$ cat src/rtl/cordic_vectoring_iter_if.sv
`default_nettype none
// ---------------------------------------------------------------------------
// cordic_vectoring_iter_if : operand handshake and result bus of the CORDIC engine
// Revision: 1.0
// ---------------------------------------------------------------------------
interface cordic_vectoring_iter_if #(
    parameter int BITWIDTH = 8
);
    logic                       valid_i;
    logic                       ready_o;
    logic signed [BITWIDTH-1:0] X_i;
    logic signed [BITWIDTH-1:0] Y_i;
    logic                       valid_o;
    logic signed [BITWIDTH-1:0] mag_o;
    logic signed [BITWIDTH-1:0] angle_o;

    modport master (
        output valid_i, X_i, Y_i,
        input  ready_o, valid_o, mag_o, angle_o
    );

    modport slave (
        input  valid_i, X_i, Y_i,
        output ready_o, valid_o, mag_o, angle_o
    );
endinterface
`default_nettype wire

$ cat src/rtl/cordic_vectoring_iter.sv
`default_nettype none
// ---------------------------------------------------------------------------
// cordic_vectoring_iter : iterative circular-vectoring CORDIC, (X,Y) -> (K*|v|, atan2/pi)
// Revision: 1.0
// ---------------------------------------------------------------------------
module cordic_vectoring_iter #(
    parameter int N_INT          = 0,
    parameter int N_FRAC         = -7,
    parameter int ITERATIONS     = 7,
    parameter int SHIFT_BITWIDTH = 4
) (
    input  wire logic               clk_i,
    input  wire logic               rst_i,
    cordic_vectoring_iter_if.slave  bus
);
    localparam int BW = N_INT - N_FRAC + 1;

    localparam logic signed [BW-1:0] c_MAX   = {1'b0, {(BW-1){1'b1}}};
    localparam logic signed [BW-1:0] c_MIN   = {1'b1, {(BW-1){1'b0}}};
    localparam logic signed [BW-1:0] c_HALF  = {2'b01, {(BW-2){1'b0}}};
    localparam logic signed [BW-1:0] c_NHALF = {2'b11, {(BW-2){1'b0}}};
    localparam logic [SHIFT_BITWIDTH-1:0] c_LAST = SHIFT_BITWIDTH'(ITERATIONS - 1);

    localparam logic [0:0] c_IDLE = 1'b0;
    localparam logic [0:0] c_ITER = 1'b1;

    // Clamp a one-bit-wider sum back into range instead of wrapping.
    function automatic logic signed [BW-1:0] sat(input logic signed [BW:0] v);
        if (v[BW] != v[BW-1])
            return v[BW] ? c_MIN : c_MAX;
        return v[BW-1:0];
    endfunction

    function automatic logic signed [BW-1:0] neg_sat(input logic signed [BW-1:0] a);
        logic signed [BW:0] e;
        e = {a[BW-1], a};
        return sat(-e);
    endfunction

    function automatic logic signed [BW-1:0] atan_lut(input logic [SHIFT_BITWIDTH-1:0] i);
        logic [15:0] t;
        case (int'(i))
            0:       t = 16'd8192;
            1:       t = 16'd4836;
            2:       t = 16'd2555;
            3:       t = 16'd1297;
            4:       t = 16'd651;
            5:       t = 16'd326;
            6:       t = 16'd163;
            7:       t = 16'd81;
            8:       t = 16'd41;
            9:       t = 16'd20;
            10:      t = 16'd10;
            11:      t = 16'd5;
            12:      t = 16'd3;
            13:      t = 16'd1;
            14:      t = 16'd1;
            default: t = 16'd0;
        endcase
        return BW'(t >> (16 - BW));
    endfunction

    logic [0:0]                r_state;
    logic [SHIFT_BITWIDTH-1:0] r_cnt;
    logic signed [BW-1:0]      r_x;
    logic signed [BW-1:0]      r_y;
    logic signed [BW-1:0]      r_z;
    logic signed [BW-1:0]      r_mag;
    logic signed [BW-1:0]      r_angle;
    logic                      r_valid;

    logic signed [BW-1:0] w_px, w_py, w_pz;
    logic signed [BW-1:0] w_xs, w_ys, w_atan;
    logic signed [BW-1:0] w_x_next, w_y_next, w_z_next;
    logic                 w_dir_up;

    // Fold left-half-plane operands into the right half plane by +-90 degrees.
    always_comb begin
        w_px = bus.X_i;
        w_py = bus.Y_i;
        w_pz = '0;
        if (bus.X_i[BW-1]) begin
            if (!bus.Y_i[BW-1]) begin
                w_px = bus.Y_i;
                w_py = neg_sat(bus.X_i);
                w_pz = c_HALF;
            end else begin
                w_px = neg_sat(bus.Y_i);
                w_py = bus.X_i;
                w_pz = c_NHALF;
            end
        end
    end

    assign w_dir_up = r_y[BW-1];
    assign w_xs     = r_x >>> r_cnt;
    assign w_ys     = r_y >>> r_cnt;
    assign w_atan   = atan_lut(r_cnt);

    assign w_x_next = sat(w_dir_up ? ({r_x[BW-1], r_x} - {w_ys[BW-1], w_ys})
                                   : ({r_x[BW-1], r_x} + {w_ys[BW-1], w_ys}));
    assign w_y_next = sat(w_dir_up ? ({r_y[BW-1], r_y} + {w_xs[BW-1], w_xs})
                                   : ({r_y[BW-1], r_y} - {w_xs[BW-1], w_xs}));
    // Angle wraps on purpose: +pi and -pi are the same point.
    assign w_z_next = w_dir_up ? (r_z - w_atan) : (r_z + w_atan);

    always_ff @(posedge clk_i) begin
        if (rst_i) begin
            r_state <= c_IDLE;
            r_cnt   <= '0;
            r_x     <= '0;
            r_y     <= '0;
            r_z     <= '0;
            r_mag   <= '0;
            r_angle <= '0;
            r_valid <= 1'b0;
        end else begin
            r_valid <= 1'b0;
            case (r_state)
                c_IDLE: begin
                    if (bus.valid_i) begin
                        r_x     <= w_px;
                        r_y     <= w_py;
                        r_z     <= w_pz;
                        r_cnt   <= '0;
                        r_state <= c_ITER;
                    end
                end
                default: begin
                    r_x   <= w_x_next;
                    r_y   <= w_y_next;
                    r_z   <= w_z_next;
                    r_cnt <= r_cnt + 1'b1;
                    if (r_cnt == c_LAST) begin
                        r_mag   <= w_x_next;
                        r_angle <= w_z_next;
                        r_valid <= 1'b1;
                        r_state <= c_IDLE;
                    end
                end
            endcase
        end
    end

    assign bus.ready_o = (r_state == c_IDLE);
    assign bus.valid_o = r_valid;
    assign bus.mag_o   = r_mag;
    assign bus.angle_o = r_angle;
endmodule
`default_nettype wire

$ cat src/flat_wrapper.sv
// flat-port wrapper written by rule: the top's interface ports become plain ports
module cordic_vectoring_iter_flat 
#(
    parameter int N_INT          = 0,
    parameter int N_FRAC         = -7,
    parameter int ITERATIONS     = 7,
    parameter int SHIFT_BITWIDTH = 4
)
  (clk_i, rst_i, bus_valid_i, bus_X_i, bus_Y_i, bus_ready_o, bus_valid_o, bus_mag_o, bus_angle_o);
  cordic_vectoring_iter_if #(.BITWIDTH((8))) bus_i ();
  input  wire logic clk_i;
  input  wire logic rst_i;
  input wire logic [$bits(bus_i.valid_i)-1:0] bus_valid_i;
  input wire logic [$bits(bus_i.X_i)-1:0] bus_X_i;
  input wire logic [$bits(bus_i.Y_i)-1:0] bus_Y_i;
  output wire logic [$bits(bus_i.ready_o)-1:0] bus_ready_o;
  output wire logic [$bits(bus_i.valid_o)-1:0] bus_valid_o;
  output wire logic [$bits(bus_i.mag_o)-1:0] bus_mag_o;
  output wire logic [$bits(bus_i.angle_o)-1:0] bus_angle_o;
  assign bus_i.valid_i = bus_valid_i;
  assign bus_i.X_i = bus_X_i;
  assign bus_i.Y_i = bus_Y_i;
  assign bus_ready_o = bus_i.ready_o;
  assign bus_valid_o = bus_i.valid_o;
  assign bus_mag_o = bus_i.mag_o;
  assign bus_angle_o = bus_i.angle_o;
  cordic_vectoring_iter #(.N_INT(N_INT), .N_FRAC(N_FRAC), .ITERATIONS(ITERATIONS), .SHIFT_BITWIDTH(SHIFT_BITWIDTH)) u_core (.clk_i(clk_i), .rst_i(rst_i), .bus(bus_i));
endmodule
$ cat config.mk
export PLATFORM = asap7
export DESIGN_NAME = cordic_vectoring_iter_flat
export DESIGN_NICKNAME = d
export VERILOG_FILES = /design/src/rtl/cordic_vectoring_iter_if.sv /design/src/rtl/cordic_vectoring_iter.sv /design/src/flat_wrapper.sv
export SDC_FILE = /design/constraint.sdc
export NUM_CORES = 1
export LEC_CHECK = 0
export ABC_CLOCK_PERIOD_IN_PS = 864
export BUFFER_PORTS_ARGS = -buffer_cell BUFx2_ASAP7_75t_R
export CAP_MARGIN = 20
export CORE_MARGIN = 1
export CORE_UTILIZATION = 27
export CORNER = TC
export DETAILED_ROUTE_END_ITERATION = 10
export GPL_TIMING_DRIVEN = 1
export SETUP_SLACK_MARGIN = 50.0
export SYNTH_ARGS = -nofsm -noshare
export SYNTH_HDL_FRONTEND = slang
export SYNTH_SLANG_ARGS = --single-unit
$ cat constraint.sdc
# times in ps, capacitances in fF
create_clock -name clk_i -period 864 [get_ports clk_i]
set_input_delay 43.2 -clock clk_i [delete_from_list [all_inputs] [get_ports clk_i]]
set_output_delay 43.2 -clock clk_i [all_outputs]
set_load 1 [all_outputs]
==> results of run 1 <==
layout make-up:
cell class / count / share of cell area, %
tap: 122 / 4.52
clock buffer: 5 / 0.649
multi-input combinational: 462 / 66.6
sequential: 52 / 19.3
clock inverter: 3 / 0.667
timing repair buffer: 44 / 4.23
inverter: 72 / 4.04
registers in the layout, summed over array words and instances, names as in the netlist:
name                flops
u_core.r_x              8
u_core.r_y              8
u_core.bus.valid_o      1
u_core.r_state          1
u_core.bus.angle_o      8
u_core.r_cnt            4
u_core.bus.mag_o        8
u_core.r_z              8
u_core.w_atan           6
worst max-delay path, stage by stage, from the launching register on:
cell	delay [ps]
DFFHQNx1	108
BUFx3	51
AND2x2	32
AND4x1	32
AO221x1	32
OR2x2	36
XNOR2x2	43
FAx1	52
FAx1	59
AND2x2	39
AND3x1	18
OR4x1	37
OR3x1	35
OA221x2	38
AO221x1	35
XNOR2x1	35
AO21x2	39
AO32x1	33
OA211x2	35
path summary, 6_finish.rpt:
| check | endpoint | slack, ps | depth (start not counted) |
|---|---|---|---|
| worst min register to register | u_core.bus.angle_o[0] | 60 | 1 |
| worst min-delay path | u_core.r_z[2] | 27 | 2 |
| worst max register to register | u_core.r_y[2] | 71 | 18 |
| worst max-delay path | u_core.r_y[2] | 71 | 18 |
per-layer routing:
layer / vias up / wire length [um] / share of wire (%) / global-route usage [%]
M4: 14 / 157 / 9.4 / 1.17
M3: 306 / 761 / 45 / 11.1
M6: 0 / 0 / 0 / 0
M1: 2196 / - / - / -
M5: 0 / 16 / 0.95 / 0.662
M7: - / 0 / 0 / 0
M2: 3110 / 744 / 44 / 15.7
logic make-up after synthesis:
logic type	count (synthesis)	synth area share, %
and+or+nand+nor	210	25.8
AOI/OAI and AO/OA	198	32.6
buffers and inverters	114	8.92
DFF	52	20.4
adders and majority gates	16	4.01
xor gates and xnor gates	38	8.24
cells in the final DEF (no fill, tap or decap), types with 10 or more instances in the layout:
cell / count
INVx1: 70
DFFHQNx1: 52
OA21x2: 44
NAND2x1: 43
AO21x1: 41
OA211x2: 41
BUFx2: 36
AND2x2: 33
OR3x1: 31
XNOR2x2: 30
OR2x2: 29
AND3x1: 27
NOR2x1: 20
AOI211x1: 13
FAx1: 12
AND4x1: 10
AOI21x1: 10
through the flow:
| stage | setup slack, ps | hold WS (ps) | instance area, um^2 | utilization [%] | instances |
|---|---|---|---|---|---|
| 2_1_floorplan | 131 | 56.3 | 74.2 | - | 628 |
| 3_3_place_gp | 85.1 | 61.2 | 77.6 | 28.5 | 752 |
| 3_5_place_dp | 76.6 | 60.8 | 77.6 | 28.5 | 752 |
| 4_1_cts | 75.6 | 26.6 | 78.7 | 28.9 | 760 |
| 5_1_grt | 53.3 | 26.3 | 78.7 | 28.9 | 760 |
| 6_report | 70.9 | 27.3 | 78.7 | 28.9 | 760 |
power groups by stage:
stage	combinational, mW	sequential [mW]	clock (mW)
6_report	0.260	0.0951	0.0397
5_1_grt	0.273	0.0956	0.0423
4_1_cts	0.260	0.0948	0.0402
3_5_place_dp	0.259	0.0980	0
3_3_place_gp	0.259	0.0980	0
2_1_floorplan	0.241	0.0921	0
==> results.py, run 1 <==
metrics = {
    "finish": {
        "fill_cells": 1274,
        "multi_input_area_um2": 52.4,
        "syn_to_final_growth_pct": 6.03,
        "fin_nets": 668,
        "drive_gt1_share_pct": 40.1,
        "regArea_um2": 15.2,
        "n_antenna_cell": 0,
    },
    "setup_path": {
        "crit_type": "reg -> reg",
        "endpoint_kind": "register",
        "worst-path-max-fanout": 14,
        "startpoint_type": "register",
        "critPathRequiredTime_ps": 926,
        "worstPathArrival_ps": 855,
        "crit_start": "u_core.r_cnt[0]",
        "reg2reg_from": "u_core.r_cnt[0]",
    },
    "job": {
        "cap_violations": 0,
    },
    "global_route": {
        "grt_pass1_vias": 5036,
        "grt.total_usage_pct": 5.89,
        "grt_max_degree": 34,
        "grt_pass1_wl_mm": 2.66,
        "overflow": 0,
    },
    "power": {
        "power.total_uw": 395,
        "ir_drop_v": 0.00136,
        "power.internal_uw": 226,
        "leakagePower_nw": 64.5,
        "clockPowerShare_pct": 10.0,
        "seqPwrFrac_pct": 24.1,
        "p_sw_share_pct": 42.8,
        "combPwrFrac_pct": 65.9,
        "power_density_mw_per_mm2": 5020,
        "power.switching_uw": 169,
    },
    "timing": {
        "tightest_slew_ps": 227,
        "fmax_mhz": 1260,
        "finalSetupViolCount": 0,
        "final.min_clock_period_ps": 793,
        "final_hold_viol_count": 0,
        "slew_violations": 0,
        "finalSetupTns_ps": 0,
        "fin_crit_sh_pct": 91.8,
        "clock_skew_ps": 5.18,
        "maxSlewHeadroom_pct": 28.9,
        "rsz0062_at_grt": "no",
    },
    "clock_network": {
        "cts_tree": "done",
        "cts_buffers": 5,
        "root_buffer": "BUFx4",
        "clk_path_buf_depth": 2,
        "clock_latency_ps": 61,
        "cts_setup_buffers": 0,
        "cts-resized-gates": 0,
        "clk_pin_slew_ps": 34,
        "clock-sinks": 52,
        "htreeDepth": 2,
        "holdBufCountCts": 0,
    },
    "detailed_routing": {
        "routed_via_density": 7.40,
        "drtPass1Iterations": 4,
        "wirelength_mm": 1.68,
        "antenna_left": 0,
        "drc": 0,
        "wl_per_cell_um": 2.21,
        "drtIter0Drc": 140,
        "dr_total_vias": 5626,
    },
    "yosys": {
        "syn_nets": 659,
        "synth-seq-cells": 52,
        "yosys.area.top_type": "DFFHQNx1",
        "synth.distinct_cells": 42,
        "synthCells": 628,
        "synth.top_cell.area_share_pct": 20.4,
        "synth_common_cells": "70 x INVx1, 52 x DFFHQNx1, 44 x OA21x2",
        "synth_area_per_cell_um2": 0.118,
        "synth_area_um2": 74.2,
        "async_reset_ff_share_pct": 0,
        "yosys-top-cells-area": "DFFHQNx1 20%, XNOR2x2 6.5%, OA211x2 6.4%",
        "ys.flop_type": "DFFHQNx1",
        "ys_seq_area_share_pct": 20.4,
        "yosysMostFrequentCell": "INVx1",
        "ys_warn_count": 1,
    },
    "die": {
        "initial_core_util_pct": 27.3,
        "die_x_um": 18.6,
        "dieHeight_um": 18.6,
        "die_area_um2": 345,
        "core-area_um2": 272,
        "num_rows": 61,
        "ios": 37,
    },
    "placement": {
        "port_buffers": 36,
        "hpwl_mm": 1.26,
        "gp_congestion": 0.568,
    },
    "min_path": {
        "min-delay-start": "rst_i",
        "worst_hold_path_type": "in -> reg",
    },
    "run_status": {
        "status": "complete, no violations",
    },
}
No activity file was read; power rests on OpenSTA's default activity.
==> inputs of run 2 (changes only) <==
--- a/config.mk
+++ b/config.mk
@@ -5,7 +5,7 @@
 export SDC_FILE = /design/constraint.sdc
 export NUM_CORES = 1
 export LEC_CHECK = 0
-export ABC_CLOCK_PERIOD_IN_PS = 864
+export ABC_CLOCK_PERIOD_IN_PS = 835
 export BUFFER_PORTS_ARGS = -buffer_cell BUFx2_ASAP7_75t_R
 export CAP_MARGIN = 20
 export CORE_MARGIN = 1
==> constraint.sdc (replaced) <==
# times in ps, capacitances in fF
create_clock -name clk_i -period 835 [get_ports clk_i]
set_input_delay 41.75 -clock clk_i [delete_from_list [all_inputs] [get_ports clk_i]]
set_output_delay 41.75 -clock clk_i [all_outputs]
set_load 1 [all_outputs]
==> run 2 against run 1 <==
Against the previous run: die area stayed put; fmax is 3.5% higher; total power is 7.1% higher; critical endpoint unchanged; largest cell class unchanged.
==> results.py, run 2 (synthesis results as in run 1) <==
metrics = {
    "timing": {
        "finalSetupTns_ps": 0,
        "maxSlewHeadroom_pct": 29.8,
        "clock_skew_ps": 3.87,
        "final_hold_viol_count": 0,
        "fin_crit_sh_pct": 91.7,
        "fmax_mhz": 1310,
        "tightest_slew_ps": 225,
        "slew_violations": 0,
        "finalSetupViolCount": 0,
        "hold_ws_ps": 27.8,
        "final.min_clock_period_ps": 766,
        "rsz0062_at_grt": "no",
    },
    "power": {
        "power.switching_uw": 173,
        "power_density_mw_per_mm2": 5360,
        "seqPwrFrac_pct": 23.1,
        "clockPowerShare_pct": 12.6,
        "p_sw_share_pct": 40.8,
        "power.internal_uw": 250,
        "leakagePower_nw": 65.3,
        "combPwrFrac_pct": 64.2,
        "ir_drop_v": 0.00140,
    },
    "detailed_routing": {
        "routed_via_density": 7.45,
        "dr_total_vias": 5669,
        "wl_m2_um": 759,
        "antenna_left": 0,
        "drtPass1Iterations": 4,
        "wl_m4_um": 131,
        "drc": 0,
        "routed-wl-m3_um": 762,
        "wl_per_cell_um": 2.20,
        "wirelength_mm": 1.67,
        "drtIter0Drc": 168,
    },
    "clock_network": {
        "clk_path_buf_depth": 2,
        "cts_tree": "done",
        "clock_latency_ps": 62,
        "cts_buffers": 5,
        "clk_pin_slew_ps": 31,
        "root_buffer": "BUFx4",
        "htreeDepth": 2,
        "clock-sinks": 52,
        "holdBufCountCts": 0,
        "cts-resized-gates": 0,
    },
    "global_route": {
        "grt.total_usage_pct": 5.93,
        "grt_pass1_wl_mm": 2.62,
        "grt_max_degree": 33,
        "overflow": 0,
        "grt_pass1_vias": 4948,
    },
    "finish": {
        "n_antenna_cell": 0,
        "drive_gt1_share_pct": 40.2,
        "fin_nets": 669,
        "final_common_cell": "INVx1",
        "final_cell_mix": "70 x INVx1, 52 x DFFHQNx1, 44 x OA21x2",
        "syn_to_final_growth_pct": 6.41,
    },
    "setup_path": {
        "endpoint_kind": "register",
        "worstPathArrival_ps": 824,
        "crit_type": "reg -> reg",
        "critPathRequiredTime_ps": 893,
        "worst-path-max-fanout": 12,
        "startpoint_type": "register",
    },
    "job": {
        "cap_violations": 0,
    },
    "die": {
        "num_rows": 61,
        "core-area_um2": 272,
        "die_area_um2": 345,
        "die_x_um": 18.6,
        "initial_core_util_pct": 27.3,
        "ios": 37,
        "dieHeight_um": 18.6,
    },
    "min_path": {
        "worst_hold_path_type": "in -> reg",
    },
    "placement": {
        "gp_congestion": 0.563,
        "port_buffers": 36,
        "hpwl_mm": 1.26,
    },
    "run_status": {
        "status": "complete, no violations",
    },
}
-- run 2: changes by cell type in the layout (fill, tap and decap cells not counted), sizes merged --
cell,delta
CKINVDC,-1
INV,-1
BUF,+3
-- run 2: power groups by stage --
stage | logic, mW | clock network [mW] | registers [mW]
3_5_place_dp | 0.268 | 0 | 0.101
6_report | 0.272 | 0.0535 | 0.0979
5_1_grt | 0.284 | 0.0569 | 0.0987
4_1_cts | 0.269 | 0.0543 | 0.0978
3_3_place_gp | 0.269 | 0 | 0.101
2_1_floorplan | 0.249 | 0 | 0.0953
-- run 2: per-stage QoR --
step	utilization, %	worst slack (ps)	area, um^2	cells	power (mW)
after CTS	28.9	68.2	78.8	759	0.421
after global placement	28.5	80.8	77.5	751	0.370
after detailed placement	28.5	71.4	77.5	751	0.369
after floorplan	-	102	74.2	628	0.345
final	29.0	68.9	78.9	761	0.423
after global routing	29.0	51.8	78.9	761	0.440
-- run 2: layout make-up --
cell class	count	area, um^2
clock buffers	7	1.15
clock inverters	1	0.0729
fillers	1242	193
inverters	72	3.18
multi-input cells	462	52.4
flip-flops and latches	52	15.2
well taps	122	3.56
repair buffers	45	3.41
-- run 2: repair_timing --
action / CTS / global route
setup endpoints to repair: 0 / 2
hold endpoints to repair: 0 / 0
setup buffers: 0 / 2
-- run 2: final timing paths --
path,cells after the start,end,from,slack [ps]
worst min-delay path,2,u_core.r_x[7],rst_i,28
worst min register to register,1,u_core.bus.angle_o[0],u_core.bus.angle_o[0],60
worst max register to register,18,u_core.r_y[2],u_core.r_cnt[1],69
worst max-delay path,18,u_core.r_y[2],u_core.r_cnt[1],69
-- run 2: routing by layer --
layer	GRT usage [%]	part of all wire [%]
M7	0	0
M3	10.7	46
M5	0.852	1.1
M4	1.45	7.8
M2	15.9	45
M6	0	0
-- run 2: worst max-delay path: stages, from the launching register on --
cell and delay [ps]:
DFFHQNx1 88, BUFx3 43, AND2x2 33, AND4x1 34
AO221x1 33, OR2x2 36, XNOR2x2 43, FAx1 58
FAx1 44, BUFx3 32, OA211x2 31, OR4x1 36
OR3x1 34, OA221x2 38, AO221x1 35, XNOR2x1 34
AO21x2 39, AO32x1 33, OA211x2 35
==> inputs of run 3 (changes only) <==
--- a/config.mk
+++ b/config.mk
@@ -13,6 +13,7 @@
 export CORNER = TC
 export DETAILED_ROUTE_END_ITERATION = 10
 export GPL_TIMING_DRIVEN = 1
+export MAX_ROUTING_LAYER = M5
 export SETUP_SLACK_MARGIN = 50.0
 export SYNTH_ARGS = -nofsm -noshare
 export SYNTH_HDL_FRONTEND = slang
==> run 3 against run 2 <==
Against the previous run: combinational power about the same; first-iteration DRC count is 3.0% lower; register-to-register slack got worse by 2 ps; cell area fell by 0.54%; worst setup slack got worse by 1.5 ps; non-clock buffer count did not move; highest routed layer unchanged.
==> results.py, run 3 (synthesis results as in run 1) <==
metrics = {
    "finish": {
        "syn_to_final_growth_pct": 5.84,
        "final_util_pct": 28.8,
        "final_cells": 761,
        "n_antenna_cell": 0,
        "regArea_um2": 15.2,
        "design_area_um2": 78.5,
        "fill_cells": 1272,
        "final_cell_mix": "70 x INVx1, 52 x DFFHQNx1, 44 x OA21x2",
        "fin_nets": 669,
        "final_common_cell": "INVx1",
        "drive_gt1_share_pct": 40.2,
        "multi_input_area_um2": 52.4,
    },
    "detailed_routing": {
        "wl_m4_um": 117,
        "wl_per_cell_um": 2.20,
        "drtPass1Iterations": 4,
        "routed_via_density": 7.40,
        "drc": 0,
        "routed-wl-m3_um": 750,
        "wirelength_mm": 1.68,
        "antenna_left": 0,
        "drtIter0Drc": 163,
        "dr_total_vias": 5628,
        "wl_m2_um": 786,
        "top_layer": "M5",
    },
    "clock_network": {
        "clock-sinks": 52,
        "clk_path_buf_depth": 2,
        "htreeDepth": 2,
        "clock_latency_ps": 61,
        "cts_tree": "done",
        "cts_buffers": 5,
        "root_buffer": "BUFx4",
        "clk_pin_slew_ps": 32,
    },
    "setup_path": {
        "reg2reg_depth": 18,
        "worstPathArrival_ps": 825,
        "crit_type": "reg -> reg",
        "startpoint_type": "register",
        "endpoint_kind": "register",
        "critPathRequiredTime_ps": 893,
        "worst-path-max-fanout": 12,
    },
    "power": {
        "combPwrFrac_pct": 66.4,
        "power.switching_uw": 173,
        "seqPwrFrac_pct": 23.9,
        "p_sw_share_pct": 42.2,
        "power_density_mw_per_mm2": 5220,
        "power.total_uw": 410,
        "power.internal_uw": 237,
        "clockPowerShare_pct": 9.7,
        "ir_drop_v": 0.00112,
        "leakagePower_nw": 64.6,
    },
    "die": {
        "die_x_um": 18.6,
        "die_area_um2": 345,
        "dieHeight_um": 18.6,
        "num_rows": 61,
        "ios": 37,
        "initial_core_util_pct": 27.3,
        "core-area_um2": 272,
    },
    "placement": {
        "port_buffers": 36,
        "gp_congestion": 0.632,
        "dpl-instance-area_um2": 77.5,
        "pre_cts_ws_ps": 71.9,
        "place_inst": 751,
        "hpwl_mm": 1.26,
    },
    "min_path": {
        "worst_hold_path_type": "in -> reg",
        "holdPathStages": 2,
    },
    "timing": {
        "fmax_mhz": 1300,
        "rsz0062_at_grt": "no",
        "fin_crit_sh_pct": 91.9,
        "finalSetupTns_ps": 0,
        "tightest_slew_ps": 224,
        "hold_ws_ps": 28.2,
        "slew_violations": 0,
        "finalSetupViolCount": 0,
        "maxSlewHeadroom_pct": 29.9,
        "clock_skew_ps": 4.58,
        "final_hold_viol_count": 0,
        "final.min_clock_period_ps": 768,
        "setup_ws_ps": 67.4,
    },
    "global_route": {
        "grt_max_degree": 33,
        "grt_pass1_vias": 4907,
        "overflow": 0,
        "grt_pass1_wl_mm": 2.61,
        "grt.total_usage_pct": 7.61,
    },
    "run_status": {
        "status": "complete, no violations",
    },
    "job": {
        "cap_violations": 0,
    },
}
==> run 3: cell count changes in the layout (fill, tap and decap cells not counted) <==
cell    before  now
INVx5        0    1
BUFx4f       0    1
BUFx24       1    0
BUFx10       1    0
==> run 3: path summary, 6_finish.rpt <==
kind	from	end	slack (ps)
max	u_core.r_cnt[1]	u_core.r_y[2]	67
max reg2reg	u_core.r_cnt[1]	u_core.r_y[2]	67
min reg2reg	u_core.bus.angle_o[0]	u_core.bus.angle_o[0]	60
min	rst_i	u_core.r_z[5]	28
==> run 3: routing by layer <==
| metal | global-route usage (%) | up-vias |
|---|---|---|
| M4 | 1.03 | 16 |
| M2 | 16.0 | 3141 |
| M5 | 0.946 | 0 |
| M7 | - | - |
| M6 | - | 0 |
| M3 | 10.5 | 274 |
| M1 | - | 2197 |
==> run 3: cell type report <==
class | instances | share of cell area [%]
multi-input combinational | 462 | 66.7
sequential | 52 | 19.3
tap | 122 | 4.53
timing repair buffer | 45 | 4.35
inverter | 72 | 4.05
clock buffer | 6 | 0.799
clock inverter | 2 | 0.223
==> run 3: critical path, cell delays in order, from the launching register on <==
cell and delay (ps):
DFFHQNx1 87, BUFx3 42, AND2x2 33, AND4x1 35, AO221x1 33, OR2x2 36
XNOR2x2 42, FAx1 57, FAx1 44, BUFx3 32, OA211x2 32, OR4x1 37
OR3x1 35, OA221x2 38, AO221x1 35, XNOR2x1 34, AO21x2 39, AO32x1 33
OA211x2 35
==> run 3: what timing repair did <==
item,CTS,global route
hold buffers,0,0
resized for setup,0,0
setup buffers,0,2
endpoints found under the setup margin,0,2
==> run 3: power groups by stage <==
| stage | logic (mW) | registers (mW) | clock network (mW) |
|---|---|---|---|
| 5_1_grt | 0.284 | 0.0987 | 0.0428 |
| 4_1_cts | 0.269 | 0.0979 | 0.0405 |
| 2_1_floorplan | 0.249 | 0.0953 | 0 |
| 6_report | 0.272 | 0.0978 | 0.0398 |
| 3_3_place_gp | 0.269 | 0.101 | 0 |
| 3_5_place_dp | 0.268 | 0.101 | 0 |
